==> config.mk <==
export PLATFORM = asap7
export DESIGN_NAME = bcd_to_binary_seq
export DESIGN_NICKNAME = d
export VERILOG_FILES = /design/src/rtl/bcd_to_binary_seq.sv
export SDC_FILE = /design/constraint.sdc
export NUM_CORES = 1
export LEC_CHECK = 0
export BUFFER_PORTS_ARGS = -buffer_cell BUFx2_ASAP7_75t_R
export CAP_MARGIN = 20
export CORE_MARGIN = 1.5
export CORE_UTILIZATION = 55
export CORNER = BC
export CTS_BUF_LIST = BUFx16f_ASAP7_75t_R
export DETAILED_ROUTE_END_ITERATION = 6
export GPL_TIMING_DRIVEN = 0
export MAX_ROUTING_LAYER = M5
export PLACE_DENSITY = 0.78
export SYNTH_ARGS = -nofsm -noshare
export SYNTH_HDL_FRONTEND = slang
export SYNTH_SLANG_ARGS = --single-unit
==> constraint.sdc <==
# times in ps, capacitances in fF
create_clock -name clk -period 183 [get_ports clk]
set_input_delay 18.3 -clock clk [delete_from_list [all_inputs] [get_ports clk]]
set_output_delay 18.3 -clock clk [all_outputs]
set_load 5 [all_outputs]
==> src/rtl/bcd_to_binary_seq.sv <==
// Sequential BCD-to-binary converter using the reverse double-dabble algorithm.
// It performs one right shift per clock and flags overflow and invalid digits.
module bcd_to_binary_seq #(
  parameter int DIGITS = 3,
  parameter int BIN_W  = 8
) (
  input  logic                  clk,
  input  logic                  rst_n,
  input  logic                  in_valid,
  output logic                  in_ready,
  input  logic [4*DIGITS-1:0]   bcd_in,
  output logic                  out_valid,
  input  logic                  out_ready,
  output logic [BIN_W-1:0]      bin_out,
  output logic                  ovf,
  output logic                  err
);

  localparam int DW    = 4 * DIGITS;
  localparam int CNT_W = (BIN_W > 1) ? $clog2(BIN_W) : 1;

  typedef enum logic [1:0] {
    S_IDLE  = 2'd0,
    S_SHIFT = 2'd1,
    S_DONE  = 2'd2
  } state_t;

  state_t             r_state;
  state_t             w_state_nxt;
  logic [DW-1:0]      r_dig;
  logic [BIN_W-1:0]   r_bin;
  logic [CNT_W-1:0]   r_cnt;
  logic [BIN_W-1:0]   r_bin_out;
  logic               r_ovf;
  logic               r_err;

  logic               w_accept;
  logic               w_bad;
  logic               w_last;
  logic [DW-1:0]      w_dig_adj;
  logic [BIN_W-1:0]   w_bin_sh;

  function automatic logic f_bad_digit(input logic [DW-1:0] d);
    logic bad;
    bad = 1'b0;
    for (int i = 0; i < DIGITS; i++) begin
      if (d[4*i +: 4] > 4'd9) bad = 1'b1;
    end
    return bad;
  endfunction

  // After the shift, any digit holding 8 or more carried a "ten" down from
  // the digit above; subtracting 3 turns that 16-based weight back into 10.
  function automatic logic [DW-1:0] f_adjust(input logic [DW-1:0] d);
    logic [DW-1:0] r;
    r = d;
    for (int i = 0; i < DIGITS; i++) begin
      if (d[4*i +: 4] >= 4'd8) r[4*i +: 4] = d[4*i +: 4] - 4'd3;
    end
    return r;
  endfunction

  assign w_accept  = in_valid && (r_state == S_IDLE);
  assign w_bad     = f_bad_digit(bcd_in);
  assign w_last    = (r_cnt == CNT_W'(BIN_W - 1));
  assign w_bin_sh  = {r_dig[0], r_bin[BIN_W-1:1]};
  assign w_dig_adj = f_adjust(r_dig >> 1);

  always_ff @(posedge clk or negedge rst_n) begin
    if (!rst_n) r_state <= S_IDLE;
    else        r_state <= w_state_nxt;
  end

  always_comb begin
    w_state_nxt = r_state;
    in_ready    = 1'b0;
    out_valid   = 1'b0;
    case (r_state)
      S_IDLE: begin
        in_ready = 1'b1;
        if (in_valid) w_state_nxt = w_bad ? S_DONE : S_SHIFT;
      end
      S_SHIFT: begin
        if (w_last) w_state_nxt = S_DONE;
      end
      S_DONE: begin
        out_valid = 1'b1;
        if (out_ready) w_state_nxt = S_IDLE;
      end
      default: w_state_nxt = S_IDLE;
    endcase
  end

  always_ff @(posedge clk or negedge rst_n) begin
    if (!rst_n) begin
      r_dig     <= '0;
      r_bin     <= '0;
      r_cnt     <= '0;
      r_bin_out <= '0;
      r_ovf     <= 1'b0;
      r_err     <= 1'b0;
    end else begin
      case (r_state)
        S_IDLE: begin
          if (w_accept) begin
            r_dig <= bcd_in;
            r_bin <= '0;
            r_cnt <= '0;
            if (w_bad) begin
              r_bin_out <= '0;
              r_ovf     <= 1'b0;
              r_err     <= 1'b1;
            end
          end
        end
        S_SHIFT: begin
          r_dig <= w_dig_adj;
          r_bin <= w_bin_sh;
          r_cnt <= r_cnt + CNT_W'(1);
          // Anything left in the digit field after the final shift did not fit.
          if (w_last) begin
            r_bin_out <= w_bin_sh;
            r_ovf     <= |w_dig_adj;
            r_err     <= 1'b0;
          end
        end
        default: ;
      endcase
    end
  end

  assign bin_out = r_bin_out;
  assign ovf     = r_ovf;
  assign err     = r_err;

endmodule

==> metrics.txt <==
CTS tree done; Hold Violations, Final 0; Netlist Area Pre-Place 26.4 um^2; DRC Markers 0; DR vias/cell ~6.2; top-area cell type share of the netlist area about half; crit path time final 173 ps; Buf/Inv on CP 3; wl on M2 about 160 um; Peak Freq between 5000 and 6000 MHz; vias in the first global route roughly 1.7k; WP data required around 160 ps; final layout net count 252; Post-Syn Instances 170; setup TNS 0 ps; Netlist cell types 32; TritonCTS buffer count 5; Avg Inst Size Synth approximately 0.16 um^2; Root Driver BUFx16f; top-level I/O count 28; Total Routing Usage GR 8.02%; adder-cell share of the synthesized area 0%; largest net degree at the start of global routing 35; worst-margin pin slew about 110 ps; CP dominant cell by count BUFx2; crit share post-route between 90% and 100%; average wire per standard cell 1.66 um; GRT overflow 0; share of layout cells above drive strength 1 approximately 30%; RSZ-0062 raised after global routing false; Routed M3 length 250 um; Die H about 9.9 um; Die ar. 98.5 um^2; Antenna Nets Post-Route 0; # diodes 0; Worst Setup Start Kind flip-flop; GPL Wtd Cong between 0.5 and 0.6; HPWL after DPL around 360 um; clock sinks 34; hold_sp bcd_in[11]; CTS resizes 0; worst min-delay path category in -> reg; largest family of logic cells by synthesized area compound AO/OA/AOI/OAI gates; Simple-Gate Fraction of Synth Area ~14%; Fill cells between 200 and 250; total chip power 0.00139 W; Final Slew Violations 0; post-synthesis sequential area ratio 48.9%; First DRT Iteration DRCs 48; wire length on M4 36 um; Core Rows 25; initial core utilization 56.9%; post-synthesis xor/xnor area fraction about 1.8%; core box area around 46 um^2; # port buffers 26; Max Fanout on Critical Path 10; Relative slew margins between 60% and 70%; crit end category output pin; H-tree Lvls 2; Crit path max-delay family buffers and inverters; Clock Pin Slew Worst Setup and Hold Paths slightly below 8 ps; Skew-Pair Late Insertion Delay ~31 ps; Worst EP arrival about 150 ps; cts hold-fix bufs 0; Worst Setup SP r_state[0]$_DFFE_PN0P_; skew final ~1.7 ps; Synthesis Warnings 1; first-pass GRT wire length around 800 um; DR pass1 iterations 2; DR vias about 1.8k; Synth Register Bits 34; Layout area overhead 24.9%; CP peak stage delay 41 ps; P_leak 15.3 nW; CP Cell Sequence BUFx6f, BUFx2, AND2x2, BUFx2; power per cell area about 42000 nW/um^2; largest area contributor in the synthesized netlist DFFASRHQNx1; Clock Path Buffers 2; Synth area leaders DFFASRHQNx1 (49%), OAI21x1 (6.6%), OR3x1 (5.3%), OAI22x1 (5.0%), INVx1 (3.5%); Max Cap Viol 0; Slowest-stage cell, CP DFFASRHQNx1; setup bufs post-CTS 0; Critical R2R Launch r_cnt[0]$_DFFE_PN0P_; setup violators final 0; status complete, no violations; Die Wd a little under 10 um; WS Path Type reg -> out; VDD IR max a little over 10 mV; post-synthesis compound-gate area fraction 27.4%; WL final approximately 480 um
## synth_stat cells
| library cell | number |
|---|---|
| AO21x1 | 5 |
| INVx1 | 21 |
| OAI21x1 | 15 |
| AO22x1 | 1 |
| AO222x2 | 1 |
| AND3x1 | 1 |
| OR3x1 | 16 |
| OR4x1 | 1 |
| INVx2 | 1 |
| OA21x2 | 8 |
| AOI21x1 | 5 |
| AO21x2 | 1 |
| AND2x2 | 3 |
| BUFx6f | 3 |
| OA211x2 | 4 |
| TIEHIx1 | 1 |
| BUFx2 | 8 |
| OA22x2 | 1 |
| NOR2x1 | 3 |
| AOI221x1 | 1 |
| AO32x1 | 2 |
| OR2x2 | 2 |
| AOI22x1 | 4 |
| NAND2x1 | 7 |
| DFFASRHQNx1 | 34 |
| AND2x4 | 2 |
| AO221x1 | 2 |
| XNOR2x2 | 3 |
| AND5x1 | 2 |
| AND4x1 | 2 |
| BUFx3 | 1 |
| OAI22x1 | 9 |
## metal layers
metal  track usage (%)  up-vias  part of all wire, %
M7                   -        -                    0
M6                   -        0                    0
M5                2.47        0                  5.1
M4                1.89       21                  7.6
M3                13.0       99                   53
M2                12.6      980                   35
M1                   -      692                    -
## state kept, by name, indices dropped and copies added (netlist names)
signal and cells:
r_dig 12, bin_out 8, r_bin 7, r_cnt 3
r_state 2, err 1, ovf 1
## where the power goes
| group | internal [W] | switching (W) |
|---|---|---|
| Clock | 0.000253 | 0.000120 |
| Sequential | 0.000331 | 0.0000895 |
| Combinational | 0.000267 | 0.000329 |
| Total | 0.000851 | 0.000538 |
## kinds of logic after synthesis
kind of cell / Yosys count
flip-flops: 34
XOR/XNOR: 3
other: 1
AND/OR/NAND/NOR: 39
buffers and inverters: 34
AO/OA/AOI/OAI: 59
## placed cells by master (no fill, tap or decap), drive strengths merged, types with 2 or more instances in the layout
cell type / Yosys / routed
OAI22: 9 / 9
TIEHI: 1 / 34
AO221: 2 / 2
AOI22: 4 / 4
NAND2: 7 / 7
OA21: 8 / 8
OR2: 2 / 2
AOI21: 5 / 5
OA211: 4 / 4
XNOR2: 3 / 3
AND4: 2 / 2
NOR2: 3 / 3
OR3: 16 / 16
AO32: 2 / 2
AO21: 6 / 6
DFFASRHQN: 34 / 34
INV: 22 / 25
AND5: 2 / 2
AND2: 5 / 5
OAI21: 15 / 15
BUF: 12 / 43
## through the flow
step	hold WS (ps)	setup slack, ps	util (%)	area [um^2]	cells
after floorplan	1.40	21.0	-	27.8	203
after global placement	35.9	13.7	67.3	31.2	279
after detailed placement	36.3	14.1	67.3	31.2	279
after CTS	3.12	9.74	71.1	32.9	287
after global routing	3.16	5.37	71.1	32.9	287
final	3.55	9.75	71.1	32.9	287
## worst paths after layout
check / endpoint / cells after the start / slack (ps)
min: r_dig[11]$_DFFE_PN0P_ / 2 / 4
max: out_valid / 4 / 10
min in group asynchronous: r_state[1]$_DFFE_PN0P_ / 1 / 6
max in group asynchronous: r_dig[4]$_DFFE_PN0P_ / 1 / 151
min reg2reg: bin_out[6]$_DFFE_PN0P_ / 1 / 38
max reg2reg: ovf$_DFFE_PN0P_ / 5 / 11
## final cells by class
cell class	count	area, um^2	share of cell area, %
multi-input cells	101	11.3	34.5
repair buffers	26	1.90	5.76
well taps	50	1.46	4.43
plain buffers	12	1.11	3.37
clock buffers	5	1.60	4.87
tie cells	34	1.49	4.52
inverters	22	0.977	2.97
flip-flops and latches	34	12.9	39.1
clock inverters	3	0.160	0.487
## worst register-to-register path: cells and delay by family, from the launching register on
kind	cells	stage delay [ps]
flops	1	52
compound gates	1	7
simple gates	3	79
buf+inv	1	20
(Power assumes the default switching activity.)
